File: config.mk
export PLATFORM = ihp-sg13g2
export DESIGN_NAME = uart_rxd
export DESIGN_NICKNAME = d
export VERILOG_FILES = /design/src/rtl/uart_rxd.sv
export SDC_FILE = /design/constraint.sdc
export NUM_CORES = 1
export LEC_CHECK = 0
export ABC_CLOCK_PERIOD_IN_PS = 1200
export BUFFER_PORTS_ARGS = -buffer_cell sg13g2_buf_2
export CORE_UTILIZATION = 35
export CTS_CLUSTER_DIAMETER = 100
export DETAILED_ROUTE_END_ITERATION = 12
export MAX_ROUTING_LAYER = Metal4
export PLACE_DENSITY = 0.62
export SKIP_LAST_GASP = 1
export SYNTH_ARGS = -nofsm -noshare
export SYNTH_HDL_FRONTEND = slang
export SYNTH_SLANG_ARGS = --single-unit
File: constraint.sdc
create_clock -name clk -period 1.2 [get_ports clk]
set_input_delay 0.18 -clock clk [delete_from_list [all_inputs] [get_ports clk]]
set_output_delay 0.18 -clock clk [all_outputs]
set_load 0.01 [all_outputs]
File: src/rtl/uart_rxd.sv
// uart_rxd: 8N1 / 8-data-plus-parity serial receiver with a fixed bit period.
// A received byte is presented as {8'h00, byte} with a ready flag and
// per-character parity, framing and overrun status; the CPU consumes it
// with a one-cycle rd_ack pulse.
module uart_rxd #(
    parameter logic [15:0] TIMES = 16'h28B0
) (
    input  logic        clk,
    input  logic        rst,
    input  logic        rxd,
    input  logic        parity_en,
    input  logic        parity_kind,
    input  logic        rd_ack,
    output logic [15:0] rx_data,
    output logic        rx_ready,
    output logic        parity_err,
    output logic        frame_err,
    output logic        overrun,
    output logic        busy
);

    localparam logic [15:0] HALF     = {1'b0, TIMES[15:1]};
    localparam logic [15:0] HALF_M1  = HALF - 16'd1;
    localparam logic [15:0] TIMES_M1 = TIMES - 16'd1;

    typedef enum logic [2:0] {
        ST_IDLE   = 3'd0,
        ST_START  = 3'd1,
        ST_DATA   = 3'd2,
        ST_PARITY = 3'd3,
        ST_STOP   = 3'd4
    } state_t;

    // Parity mismatch: the data ones-count plus the parity bit must have the
    // polarity selected by odd (1 = odd total, 0 = even total).
    function automatic logic parity_bad(input logic [7:0] data,
                                        input logic       pbit,
                                        input logic       odd);
        return (((^data) ^ pbit) != odd);
    endfunction

    // Synchronizer and reset-qualification
    logic       sync1_r;
    logic       rxd_sync_r;
    logic [1:0] vld_r;

    // Frame engine state
    state_t     state_r,   state_s;
    logic [15:0] cnt_r,    cnt_s;
    logic [2:0] bit_idx_r, bit_idx_s;
    logic [7:0] shreg_r,   shreg_s;
    logic       armed_r,   armed_s;
    logic       pen_r,     pen_s;
    logic       pkind_r,   pkind_s;
    logic       perr_r,    perr_s;
    logic       commit_s;

    // Output registers
    logic [7:0] rx_data_r,    rx_data_s;
    logic       rx_ready_r,   rx_ready_s;
    logic       parity_err_r, parity_err_s;
    logic       frame_err_r,  frame_err_s;
    logic       overrun_r,    overrun_s;
    logic       busy_r,       busy_s;

    // Two-flop synchronizer for rxd; vld_r marks when rxd_sync_r holds a real
    // line sample rather than its reset value, so a line held low across
    // reset release can never arm the start detector.
    always_ff @(posedge clk or posedge rst) begin
        if (rst) begin
            sync1_r    <= 1'b1;
            rxd_sync_r <= 1'b1;
            vld_r      <= 2'b00;
        end else begin
            sync1_r    <= rxd;
            rxd_sync_r <= sync1_r;
            vld_r      <= {vld_r[0], 1'b1};
        end
    end

    // Next-state and datapath logic of the receive FSM.
    always_comb begin
        state_s   = state_r;
        cnt_s     = cnt_r;
        bit_idx_s = bit_idx_r;
        shreg_s   = shreg_r;
        armed_s   = armed_r;
        pen_s     = pen_r;
        pkind_s   = pkind_r;
        perr_s    = perr_r;
        commit_s  = 1'b0;
        case (state_r)
            ST_IDLE: begin
                cnt_s = 16'd0;
                if (rxd_sync_r && vld_r[1]) begin
                    armed_s = 1'b1;
                end else begin
                    armed_s = armed_r;
                end
                if (armed_r && !rxd_sync_r) begin
                    state_s = ST_START;
                end else begin
                    state_s = ST_IDLE;
                end
            end
            ST_START: begin
                if (cnt_r == HALF_M1) begin
                    cnt_s = 16'd0;
                    if (rxd_sync_r) begin
                        state_s = ST_IDLE;
                    end else begin
                        pen_s     = parity_en;
                        pkind_s   = parity_kind;
                        bit_idx_s = 3'd0;
                        perr_s    = 1'b0;
                        state_s   = ST_DATA;
                    end
                end else begin
                    cnt_s = cnt_r + 16'd1;
                end
            end
            ST_DATA: begin
                if (cnt_r == TIMES_M1) begin
                    cnt_s     = 16'd0;
                    shreg_s   = {rxd_sync_r, shreg_r[7:1]};
                    bit_idx_s = bit_idx_r + 3'd1;
                    if (bit_idx_r == 3'd7) begin
                        state_s = pen_r ? ST_PARITY : ST_STOP;
                    end else begin
                        state_s = ST_DATA;
                    end
                end else begin
                    cnt_s = cnt_r + 16'd1;
                end
            end
            ST_PARITY: begin
                if (cnt_r == TIMES_M1) begin
                    cnt_s   = 16'd0;
                    perr_s  = parity_bad(shreg_r, rxd_sync_r, pkind_r);
                    state_s = ST_STOP;
                end else begin
                    cnt_s = cnt_r + 16'd1;
                end
            end
            ST_STOP: begin
                if (cnt_r == TIMES_M1) begin
                    cnt_s    = 16'd0;
                    commit_s = 1'b1;
                    state_s  = ST_IDLE;
                end else begin
                    cnt_s = cnt_r + 16'd1;
                end
            end
            default: begin
                cnt_s   = 16'd0;
                state_s = ST_IDLE;
            end
        endcase
    end

    // Output update: a commit overrides rd_ack for rx_ready; rd_ack in the
    // commit cycle suppresses overrun.
    always_comb begin
        rx_data_s    = rx_data_r;
        rx_ready_s   = rx_ready_r;
        parity_err_s = parity_err_r;
        frame_err_s  = frame_err_r;
        overrun_s    = overrun_r;
        busy_s       = (state_s != ST_IDLE);
        if (commit_s) begin
            rx_data_s    = shreg_r;
            parity_err_s = pen_r ? perr_r : 1'b0;
            frame_err_s  = ~rxd_sync_r;
            rx_ready_s   = 1'b1;
            if (rd_ack) begin
                overrun_s = 1'b0;
            end else if (rx_ready_r) begin
                overrun_s = 1'b1;
            end else begin
                overrun_s = overrun_r;
            end
        end else if (rd_ack) begin
            rx_ready_s = 1'b0;
            overrun_s  = 1'b0;
        end else begin
            rx_ready_s = rx_ready_r;
            overrun_s  = overrun_r;
        end
    end

    // FSM, bit timer and frame datapath registers.
    always_ff @(posedge clk or posedge rst) begin
        if (rst) begin
            state_r   <= ST_IDLE;
            cnt_r     <= 16'd0;
            bit_idx_r <= 3'd0;
            shreg_r   <= 8'h00;
            armed_r   <= 1'b0;
            pen_r     <= 1'b0;
            pkind_r   <= 1'b0;
            perr_r    <= 1'b0;
        end else begin
            state_r   <= state_s;
            cnt_r     <= cnt_s;
            bit_idx_r <= bit_idx_s;
            shreg_r   <= shreg_s;
            armed_r   <= armed_s;
            pen_r     <= pen_s;
            pkind_r   <= pkind_s;
            perr_r    <= perr_s;
        end
    end

    // Registered status/data outputs.
    always_ff @(posedge clk or posedge rst) begin
        if (rst) begin
            rx_data_r    <= 8'h00;
            rx_ready_r   <= 1'b0;
            parity_err_r <= 1'b0;
            frame_err_r  <= 1'b0;
            overrun_r    <= 1'b0;
            busy_r       <= 1'b0;
        end else begin
            rx_data_r    <= rx_data_s;
            rx_ready_r   <= rx_ready_s;
            parity_err_r <= parity_err_s;
            frame_err_r  <= frame_err_s;
            overrun_r    <= overrun_s;
            busy_r       <= busy_s;
        end
    end

    assign rx_data    = {8'h00, rx_data_r};
    assign rx_ready   = rx_ready_r;
    assign parity_err = parity_err_r;
    assign frame_err  = frame_err_r;
    assign overrun    = overrun_r;
    assign busy       = busy_r;

endmodule

* Yosys cells after proc, flatten, opt, wreduce, memory -nomap -nowiden
Index checks and enable logic that the tools add are counted.
Operators by class: $add $sub $neg 2, eq/ne operators 12, muxes and demuxes 28, bitwise operators 2, reductions and logical operators 17
Operators with widths (count):
- 16-bit 2-to-1 mux | 2
- 16-bit case mux with 2 select lines | 1
- 3-bit 2-to-1 mux | 9
- 16-bit by 1-bit adder with 16-bit output, second input constant | 1
- 16-bit by 13-bit == test with 1-bit output, second input constant | 1
- 16-bit by 14-bit == test with 1-bit output, second input constant | 1
- 3-bit case mux with 5 select lines | 1
- 1-bit 2-to-1 mux | 12
- 2-bit inequality test, second input constant | 4
- 4-bit AND reduction | 2
- 2-bit nonzero test | 4
- 8-bit XOR reduction | 1
- 3-bit by 2-bit == test with 1-bit output, second input constant | 2
- 3-bit == test, second input constant | 2
- 3-bit case mux with 2 select lines | 1
- 2-bit AND reduction | 3
- 3-bit by 1-bit adder with 3-bit output, second input constant | 1
- 3-bit by 1-bit == test with 1-bit output, second input constant | 1
- 3-bit zero test | 1
- 3-bit AND reduction | 1
- 3-bit nonzero test | 1
- 3-bit OR reduction | 1
- 1-bit logical AND | 2
- 2-bit 2-to-1 mux | 1
- other kinds (5) | 5
Word-level totals: flip-flop bits (word level) 51, input port bits 6, output and inout bits 21, word-level logic and storage cells 78

* Logic depth before layout (Yosys ltp)
Gate-level depths: netlist (run 1).
depth in word-level cells 5, gate-level depth with buffers 7, mapped depth without buffers 5

* Worst setup path after synthesis (run 1)
No wires, ideal clock.
path type reg2reg, start point register cnt_r[1], end point register frame_err_r (netlist: frame_err), setup time 122 ps, arrival time 1099 ps, setup slack -21 ps, cell stages (with the launch flop) 7, buffers on the path 2, clock period less this slack 1221 ps, cell sequence dfrbpq_1 > and4_2 > and3_2 > and4_1 > buf_2 > buf_4 > mux2_1
On the way: word-level cells in the longest chain between the ends 3
RTL lines:
- from (decl) | line 49 | logic [15:0] cnt_r, cnt_s;
- from (signal assigned) | line 204 | cnt_r <= cnt_s;
- 16-bit by 14-bit == test with 1-bit output | line 146 | if (cnt_r == TIMES_M1) begin
- 1-bit 2-to-1 mux | line 146
- 1-bit 2-to-1 mux | line 92 | case (state_r)
- to (signal assigned) | line 227 | frame_err_r <= frame_err_s;
- to (decl) | line 62 | logic frame_err_r, frame_err_s;
Every way passes these cells. A chain may end at the register's enable or synchronous reset.

* Worst setup path after layout (run 1)
start point register cnt_r[3], end point register busy_r (netlist: busy)
On the way: word-level cells in the longest chain between the ends 4
RTL lines:
- 16-bit by 14-bit == test with 1-bit output / 16-bit by 13-bit == test with 1-bit output (equally long branches)
- 3-bit 2-to-1 mux, on equally long branches
- 3-bit case mux with 5 select lines (*) | line 92
- 3-bit nonzero test (*) | line 169 | busy_s = (state_s != ST_IDLE);
- net busy_s | line 64 | logic busy_r, busy_s;
- to (signal assigned) | line 229 | busy_r <= busy_s;
- to (decl) | line 64
Mark *: on every way through the listed nets, which the timed path passes. The rest lies on a longest branch.

==> impl_metrics.csv, run 1 <==
group,metric,value,unit
outcome,outcome,"finished, final reports clean",
timing,relSlewSlack,91.2,%
grt,grt_overflow,0,
hold_path,holdCritStartpoint,"rxd",
timing,holdWs,0.0411,ns
placement,gp_congestion,0.653,
synthesis,synth_mux_area_share,7.62,%
power_and_ir_drop,swShare,17.1,%
final_layout,final_common_cell,"dfrbpq_1",
power_and_ir_drop,power.internal,0.00289,W
die,die_width,146,um
timing,fin_crit_sh,99.6,%
critical_path,cp_slowest_stage_delay,0.26,ns
final_layout,antenna_cells,0,
timing,worst_slack,0.00516,ns
grt,grt_pass1_vias,1794,
synthesis,synth_compound_area_share,4.23,%
timing,setup_viol,0,
synthesis,yosysSeqAreaShare,58.3,%
cts,cts_made_buffers,9,
grt,antenna_found_initial,0,
synthesis,yosysWarnings,1,
route,wl_per_cell,22.2,um
final_layout,fin_cells,294,
power_and_ir_drop,leakagePower,437,nW
timing,finalHoldViolations,0,
die,fp.dieH,146,um
route,first_iter_violations,98,
hold_path,holdPathStages,2,
route,route.detailed.drc,0,
power_and_ir_drop,combPwrFrac,9.0,%
hold_path,hold_end,"sync1_r$_DFF_PP1_",
timing,slew_violations,0,
critical_path,end_kind,"register",
synthesis,synth_comb_area_leader,"simple AND/OR/NAND/NOR gates",
power_and_ir_drop,total_power,0.00349,W
timing,worst_pin_slew,0.221,ns
cts,cts_buffer_depth,2,
critical_path,cp_cell_sequence,"and4_2, and3_2, nand3_1, a221oi_1, nand4_1",
timing,fmax,837,MHz
power_and_ir_drop,cellPowerDensity,695,nW/um2
grt,grt_pass1_wl,10.7,mm
job,max-cap-violations,0,
route,final_antenna_net_count,0,
die,taps,0,
critical_path,criticalPathCategory,"reg2reg",
timing,fin_worst_skew,0.00713,ns
critical_path,r2r_end,"busy$_DFF_PP0_",
timing,finalCriticalPeriod,1.19,ns
power_and_ir_drop,clkPwrFrac,19.5,%
critical_path,path_max_fanout,5,
die,initial_core_util,36.7,%
critical_path,crit_required,1.31,ns
final_layout,drive_above_1_share,17.0,%
placement,post-dp-hpwl,4.90,mm
route,dr.pass1.iters,4,
synthesis,netlist_instances,215,
route,routed_wl,6.52,mm
route,via_per_inst,5.69,
die,die_area,21200,um2
synthesis,syn_area,4290,um2
critical_path,reg2reg_slack,0.005,ns
final_layout,nNetsFinal,295,
cts,clkSlewWorstSetupHoldPaths,0.05,ns
cts,htreeDepth,3,
final_layout,area_growth_syn_to_layout,17.0,%
route,dr_total_vias,1674,
placement,dpl.cell_count,271,
die,pin_count,27,
critical_path,critical_path.reg2reg.startpoint,"cnt_r[3]$_DFF_PP0_",
placement,preCtsSetupSlack,-0.0289,ns
synthesis,ys_seq_elements,51,
grt,grt_usage,6.16,%
die,core,11700,um2
cts,clk_latency,0.24,ns
cts,cts_tree,"done",
synthesis,synth_cell_type_count,32,
critical_path,rr_worst_depth,5,
placement,port_buffers,18,
power_and_ir_drop,netSwitchingPower,0.000596,W
critical_path,critPathArrivalTime,1.30,ns
critical_path,critPathLaunchType,"register",
timing,rsz0062_at_grt,"true",
critical_path,critPathBufInv,0,
cts,cts_sinks,51,
hold_path,holdCritPathClass,"in2reg",
timing,drv_fanout,0,
grt,grt_max_degree,9,
synthesis,post_synth.cell_area_avg,19.9,um2
critical_path,cp_slowest_cell,"a221oi_1",
power_and_ir_drop,ir_drop,0.0111,V
synthesis,synth_simple_gate_area_share,17.8,%
synthesis,synth_xor_area_share,8.13,%
final_layout,final_cell_mix,"dfrbpq_1 (47), buf_1 (42), buf_2 (25)",
cts,root_buffer,"buf_4",
power_and_ir_drop,pwr-share-seq,71.5,%
critical_path,crit_family,"simple AND/OR/NAND/NOR gates",
die,row_count,28,
==> stage by stage <==
stage / utilization (%) / instance area, um2 / TNS, ns
after floorplan: - / 4350 / 0
after global placement: 40.5 / 4730 / 0
after detailed placement: 40.5 / 4730 / -0.0886
after CTS: 42.0 / 4910 / 0
after global routing: 42.9 / 5020 / -0.523
final: 42.9 / 5020 / 0
==> how the worst max path moves through the flow <==
stage / from / to / cells past startpoint
2_1_floorplan: cnt_r[3]$_DFF_PP0_ / busy$_DFF_PP0_ / 5
3_3_place_gp: cnt_r[2]$_DFF_PP0_ / bit_idx_r[2]$_DFFE_PP0P_ / 7
3_5_place_dp: cnt_r[2]$_DFF_PP0_ / bit_idx_r[2]$_DFFE_PP0P_ / 7
4_1_cts: cnt_r[3]$_DFF_PP0_ / bit_idx_r[1]$_DFFE_PP0P_ / 7
5_1_grt: cnt_r[1]$_DFF_PP0_ / busy$_DFF_PP0_ / 5
6_report: cnt_r[3]$_DFF_PP0_ / busy$_DFF_PP0_ / 5
==> registers in the layout (all words and copies together), names as in the netlist, 2 cells and up <==
signal,cells
cnt_r,16
rx_data_r,8
shreg_r,8
bit_idx_r,3
state_r,3
vld_r,2
==> synthesized netlist by cell type <==
master    number  area, um2
dfrbpq_1      51       2500
nor2_1        24        174
mux2_1        18        327
nand3_1       13        118
xnor2_1       12        174
xor2_1        12        174
nand2_1       11       79.8
buf_1          9       65.3
nand4_1        8       87.1
o21ai_1        8       72.6
inv_1          6       32.7
nand2b_1       6       54.4
a21oi_1        5       45.4
nor3_1         5       45.4
and2_1         4       36.3
a21o_1         3       38.1
and4_1         2       29.0
buf_2          2       18.1
nor2b_1        2       18.1
nor4_2         2       43.5
a221oi_1       1       14.5
a22oi_1        1       10.8
and3_1         1       12.7
and3_2         1       12.7
and4_2         1       16.3
buf_4          1       14.5
buf_8          1       23.6
nand3b_1       1       12.7
nor4_1         1       10.9
or3_1          1       12.7
tiehi          1       7.26
tielo          1       7.26
==> cells by family after synthesis <==
kind of cell	Yosys count
compound gates	18
xor+xnor	24
buf+inv	19
flops	51
mux	18
other cells	2
simple gates	83
==> final cells by class <==
cell class / count / area [um2]
fill: 720 / 6670
clock buffer: 11 / 145
clock inverter: 5 / 27.2
multi-input combinational: 143 / 1630
tie: 9 / 65.3
inverter: 6 / 34.5
timing repair buffer: 69 / 602
sequential: 51 / 2510
==> metal layers <==
metal	GRT usage [%]	wire length, um	part of all wire [%]	vias to the layer above
Metal1	-	-	-	915
Metal5	-	0	0	-
Metal2	10.1	3240	50	750
Metal3	7.82	3220	49	9
Metal4	0	58	0.89	0
==> worst register-to-register path: stages, from the launching register on <==
cell and delay, ns:
dfrbpq_2 0.20, and4_2 0.19, and3_2 0.17, nand3_1 0.11
a221oi_1 0.26, nand4_1 0.13
==> power groups by stage <==
stage / Combinational [W] / Clock, W / Sequential, W
floorplan: 0.000173 / 0 / 0.00252
global placement: 0.000303 / 0 / 0.00251
detailed placement: 0.000310 / 0 / 0.00252
CTS: 0.000314 / 0.000705 / 0.00248
global route: 0.000358 / 0.000765 / 0.00250
finish: 0.000315 / 0.000680 / 0.00249
==> timing repair <==
| action | CTS | global route |
|---|---|---|
| pin swaps | 0 | 8 |
| resized for setup | 4 | 11 |
| hold buffers | 0 | 0 |
| endpoints found under the setup margin | 13 | 35 |
| setup buffers | 0 | 7 |
No activity file was read; power rests on OpenSTA's default activity.
==> run 2: changes to the inputs <==
- ABC_CLOCK_PERIOD_IN_PS: 1200 -> 1400
- PLACE_DENSITY: 0.62 -> 0.6
- clock period: 1.2 -> 1.4 ns (I/O delays scaled with it)
==> impl_metrics.csv, run 2 (synthesis gave the netlist of run 1 again) <==
group,metric,value,unit
hold_path,holdCritPathClass,"in2reg",
final_layout,area_growth_syn_to_layout,11.3,%
critical_path,cp_cell_sequence,"and4_2, and3_2, and4_2, buf_8, mux2_1",
route,first_iter_violations,61,
critical_path,path_max_fanout,8,
grt,grt_usage,5.90,%
timing,rsz0062_at_grt,"false",
critical_path,reg2reg_slack,0.08,ns
route,dr_total_vias,1554,
cts,root_buffer,"buf_4",
die,pin_count,27,
critical_path,critPathArrivalTime,1.44,ns
cts,cts_tree,"done",
cts,htreeDepth,3,
cts,clkSlewWorstSetupHoldPaths,0.05,ns
placement,gp_congestion,0.612,
critical_path,criticalPathCategory,"reg2reg",
die,die_area,21200,um2
outcome,outcome,"finished, final reports clean",
final_layout,largest_reg_flops,16,
route,route.detailed.drc,0,
timing,fmax,757,MHz
grt,grt_max_degree,9,
die,initial_core_util,36.7,%
timing,finalHoldViolations,0,
final_layout,fin_util,40.8,%
grt,antenna_found_initial,0,
die,row_count,28,
critical_path,cp_slowest_cell,"and4_2",
critical_path,end_kind,"register",
timing,fin_worst_skew,0.00473,ns
power_and_ir_drop,cellPowerDensity,610,nW/um2
final_layout,drive_above_1_share,14.7,%
power_and_ir_drop,ir_drop,0.00694,V
placement,port_buffers,18,
timing,fin_crit_sh,94.4,%
timing,finalCriticalPeriod,1.32,ns
route,via_per_inst,5.84,
final_layout,fin_area,4770,um2
timing,setup_viol,0,
die,core,11700,um2
cts,cts_buffer_depth,2,
grt,grt_pass1_wl,10.1,mm
grt,grt_overflow,0,
critical_path,crit_required,1.52,ns
critical_path,crit_top_cell,"and4_2",
cts,clk_latency,0.23,ns
timing,drv_fanout,0,
final_layout,reg_top3,"cnt_r x16, rx_data_r x8, shreg_r x8",
timing,holdWs,0.0778,ns
final_layout,top_register,"cnt_r",
job,max-cap-violations,0,
grt,grt_pass1_vias,1631,
timing,worst_pin_slew,0.312,ns
placement,post-dp-hpwl,4.73,mm
die,taps,0,
route,wl_per_cell,23.3,um
timing,relSlewSlack,87.6,%
die,fp.dieH,146,um
die,die_width,146,um
power_and_ir_drop,leakagePower,452,nW
cts,cts_sinks,51,
final_layout,final_common_cell,"dfrbpq_1",
final_layout,nNetsFinal,269,
final_layout,antenna_cells,0,
final_layout,final_cell_mix,"dfrbpq_1 (51), nor2_1 (24), buf_2 (21)",
route,dr.pass1.iters,4,
critical_path,cp_slowest_stage_delay,0.26,ns
cts,cts_made_buffers,9,
route,final_antenna_net_count,0,
timing,fin_setup_tns,0,ns
timing,slew_violations,0,
route,routed_wl,6.20,mm
critical_path,critPathLaunchType,"register",
placement,dpl-instance-area,4590,um2
## run 2: cell types whose count changed in the layout (fill, tap and decap cells not counted), moves of 4 or more
cell,delta
dfrbpq_1,+4
dfrbpq_2,-4
buf_2,-4
buf_1,-23
## run 2: worst paths after layout
path / startpoint / end / cells past startpoint
max: cnt_r[0]$_DFF_PP0_ / rx_data_r[2]$_DFFE_PP0P_ / 5
min: rxd / sync1_r$_DFF_PP1_ / 2
max reg2reg: cnt_r[0]$_DFF_PP0_ / rx_data_r[2]$_DFFE_PP0P_ / 5
min reg2reg: sync1_r$_DFF_PP1_ / rxd_sync_r$_DFF_PP1_ / 0
max in group asynchronous: rst / sync1_r$_DFF_PP1_ / 4
min in group asynchronous: rst / shreg_r[7]$_DFFE_PP0P_ / 2
## run 2: where the power goes
part / internal [W] / switching, W / total, W
clock: 0.000248 / 0.000311 / 0.000559
combinational: 0.0000927 / 0.000113 / 0.000206
sequential: 0.00208 / 0.0000630 / 0.00214
total: 0.00242 / 0.000488 / 0.00291
## run 2: layer usage
metal	up-vias	GRT usage (%)	wire, um
Metal1	863	-	-
Metal2	679	10.0	3240
Metal3	12	7.26	2920
Metal4	0	0	28
Metal5	-	-	0
## run 2: cell type report
cell class | instances | area, um2
tie cells | 9 | 65.3
fillers | 721 | 6910
inverters | 6 | 32.7
flip-flops and latches | 51 | 2500
multi-input cells | 143 | 1630
clock buffers | 9 | 131
repair buffers | 43 | 390
clock inverters | 5 | 27.2
## run 2: timing repair
action                                  CTS  global route
setup buffers                             0             2
hold buffers                              0             0
hold endpoints to repair                  0             0
endpoints found under the setup margin    0             9
gates resized for setup                   0             2
## run 2: worst max-delay path: cells and delay by family, from the launching register on
| kind | cells | cell delay, ns |
|---|---|---|
| buf+inv | 1 | 0.12 |
| flops | 1 | 0.25 |
| mux | 1 | 0.15 |
| simple gates | 3 | 0.68 |
## run 2: metrics by stage
| stage | power [W] | setup WS [ns] | std cells |
|---|---|---|---|
| finish | 0.00291 | 0.0784 | 266 |
| global route | 0.00302 | 0.0199 | 266 |
| detailed placement | 0.00237 | 0.0634 | 250 |
| floorplan | 0.00231 | 0.0898 | 222 |
| global placement | 0.00237 | 0.0983 | 250 |
| CTS | 0.00292 | 0.0497 | 264 |
==> run 3: changes to the inputs <==
- ABC_CLOCK_PERIOD_IN_PS: 1400 -> 1450
- CORE_MARGIN: default -> 24
- clock period: 1.4 -> 1.45 ns (I/O delays scaled with it)
==> impl_metrics.csv, run 3 (synthesis gave the netlist of run 1 again) <==
group,metric,value,unit
cts,htreeDepth,3,
cts,cts_buffer_depth,2,
final_layout,top_register,"cnt_r",
final_layout,drive_above_1_share,15.3,%
cts,cts_tree,"done",
die,core,11700,um2
critical_path,crit_required,1.57,ns
hold_path,holdCritPathClass,"in2reg",
final_layout,area_growth_syn_to_layout,10.2,%
final_layout,reg_top3,"cnt_r x16, rx_data_r x8, shreg_r x8",
die,pin_count,27,
power_and_ir_drop,total_power,0.00281,W
critical_path,crit_family,"simple AND/OR/NAND/NOR gates",
critical_path,criticalPathCategory,"reg2reg",
critical_path,path_max_fanout,8,
timing,worst_pin_slew,0.320,ns
cts,clk_latency,0.23,ns
route,route.detailed.drc,0,
critical_path,critical_path.reg2reg.startpoint,"cnt_r[0]$_DFF_PP0_",
timing,drv_fanout,0,
placement,post-dp-hpwl,4.93,mm
critical_path,crit_top_cell,"and4_2",
die,row_count,28,
critical_path,cp_slowest_stage_delay,0.26,ns
die,taps,0,
placement,gp_congestion,0.566,
timing,rsz0062_at_grt,"false",
grt,antenna_found_initial,0,
timing,finalCriticalPeriod,1.35,ns
placement,port_buffers,18,
hold_path,holdCritStartpoint,"rxd",
job,max-cap-violations,0,
route,via_per_inst,6.02,
die,die_area,25200,um2
critical_path,critPathBufInv,1,
cts,cts_made_buffers,9,
final_layout,antenna_cells,0,
timing,fin_crit_sh,93.1,%
critical_path,cp_slowest_cell,"and4_2",
final_layout,final_cell_mix,"dfrbpq_1 (51), nor2_1 (24), buf_2 (24)",
cts,cts_sinks,51,
final_layout,fillers,722,
grt,grt_usage,5.10,%
grt,grt_pass1_wl,10.7,mm
grt,grt_max_degree,9,
grt,grt_overflow,0,
critical_path,cp_cell_sequence,"and4_2, and3_2, and4_2, buf_4, mux2_1",
die,die_width,159,um
route,dr.pass1.iters,4,
timing,slew_violations,0,
cts,root_buffer,"buf_4",
timing,finalHoldViolations,0,
die,initial_core_util,36.7,%
timing,fmax,741,MHz
route,final_antenna_net_count,0,
timing,fin_worst_skew,0.00498,ns
critical_path,critPathLaunchType,"register",
power_and_ir_drop,leakagePower,453,nW
outcome,outcome,"finished, final reports clean",
critical_path,crit_start,"cnt_r[0]$_DFF_PP0_",
die,fp.dieH,159,um
timing,holdWs,0.0880,ns
timing,relSlewSlack,87.2,%
route,routed_wl,6.50,mm
critical_path,end_kind,"register",
final_layout,multi_input_area,1620,um2
cts,clkSlewWorstSetupHoldPaths,0.05,ns
power_and_ir_drop,cellPowerDensity,594,nW/um2
route,first_iter_violations,90,
final_layout,final_common_cell,"dfrbpq_1",
grt,grt_pass1_vias,1719,
route,dr_total_vias,1576,
final_layout,nNetsFinal,265,
power_and_ir_drop,ir_drop,0.00609,V
route,wl_per_cell,24.8,um
timing,fin_setup_tns,0,ns
critical_path,critPathArrivalTime,1.47,ns
final_layout,largest_reg_flops,16,
final_layout,regArea,2500,um2
timing,setup_viol,0,
run 3: power by group:
| part | total (W) | internal, W | switching, W |
|---|---|---|---|
| clock | 0.000544 | 0.000239 | 0.000305 |
| combinational | 0.000193 | 0.0000861 | 0.000107 |
| sequential | 0.00207 | 0.00201 | 0.0000639 |
run 3: final cells by class:
class	instances	area share, %
clock inverter	5	0.576
clock buffer	9	2.76
inverter	6	0.691
tie	9	1.38
multi-input combinational	143	34.3
timing repair buffer	39	7.41
sequential	51	52.9
run 3: repair_timing:
item / CTS / global route
setup endpoints to repair: 0 / 10
gates resized for setup: 0 / 1
hold buffers: 0 / 0
setup buffers: 0 / 2
run 3: per-stage QoR:
step	instances	area, um2	worst slack (ns)	util (%)
2_1_floorplan	222	4340	0.132	-
3_3_place_gp	246	4550	0.117	38.9
3_5_place_dp	246	4550	0.0701	38.9
4_1_cts	260	4710	0.0609	40.3
5_1_grt	262	4730	0.0288	40.5
6_report	262	4730	0.100	40.5
run 3: path summary, 6_finish.rpt:
kind                                       endpoint  slack, ns  cells after the start
setup / recovery           rx_data_r[2]$_DFFE_PP0P_       0.10                      5
hold / removal                    sync1_r$_DFF_PP1_       0.09                      2
setup reg to reg           rx_data_r[2]$_DFFE_PP0P_       0.10                      5
hold reg to reg                rxd_sync_r$_DFF_PP1_       0.20                      0
max in group asynchronous    shreg_r[5]$_DFFE_PP0P_       0.75                      4
min in group asynchronous        cnt_r[2]$_DFF_PP0_       0.37                      2
run 3: routing by layer:
layer	track usage, %	vias up	wire length (um)
Metal5	-	-	0
Metal4	0	0	110
Metal3	6.13	21	3040
Metal2	8.88	704	3350
Metal1	-	851	-
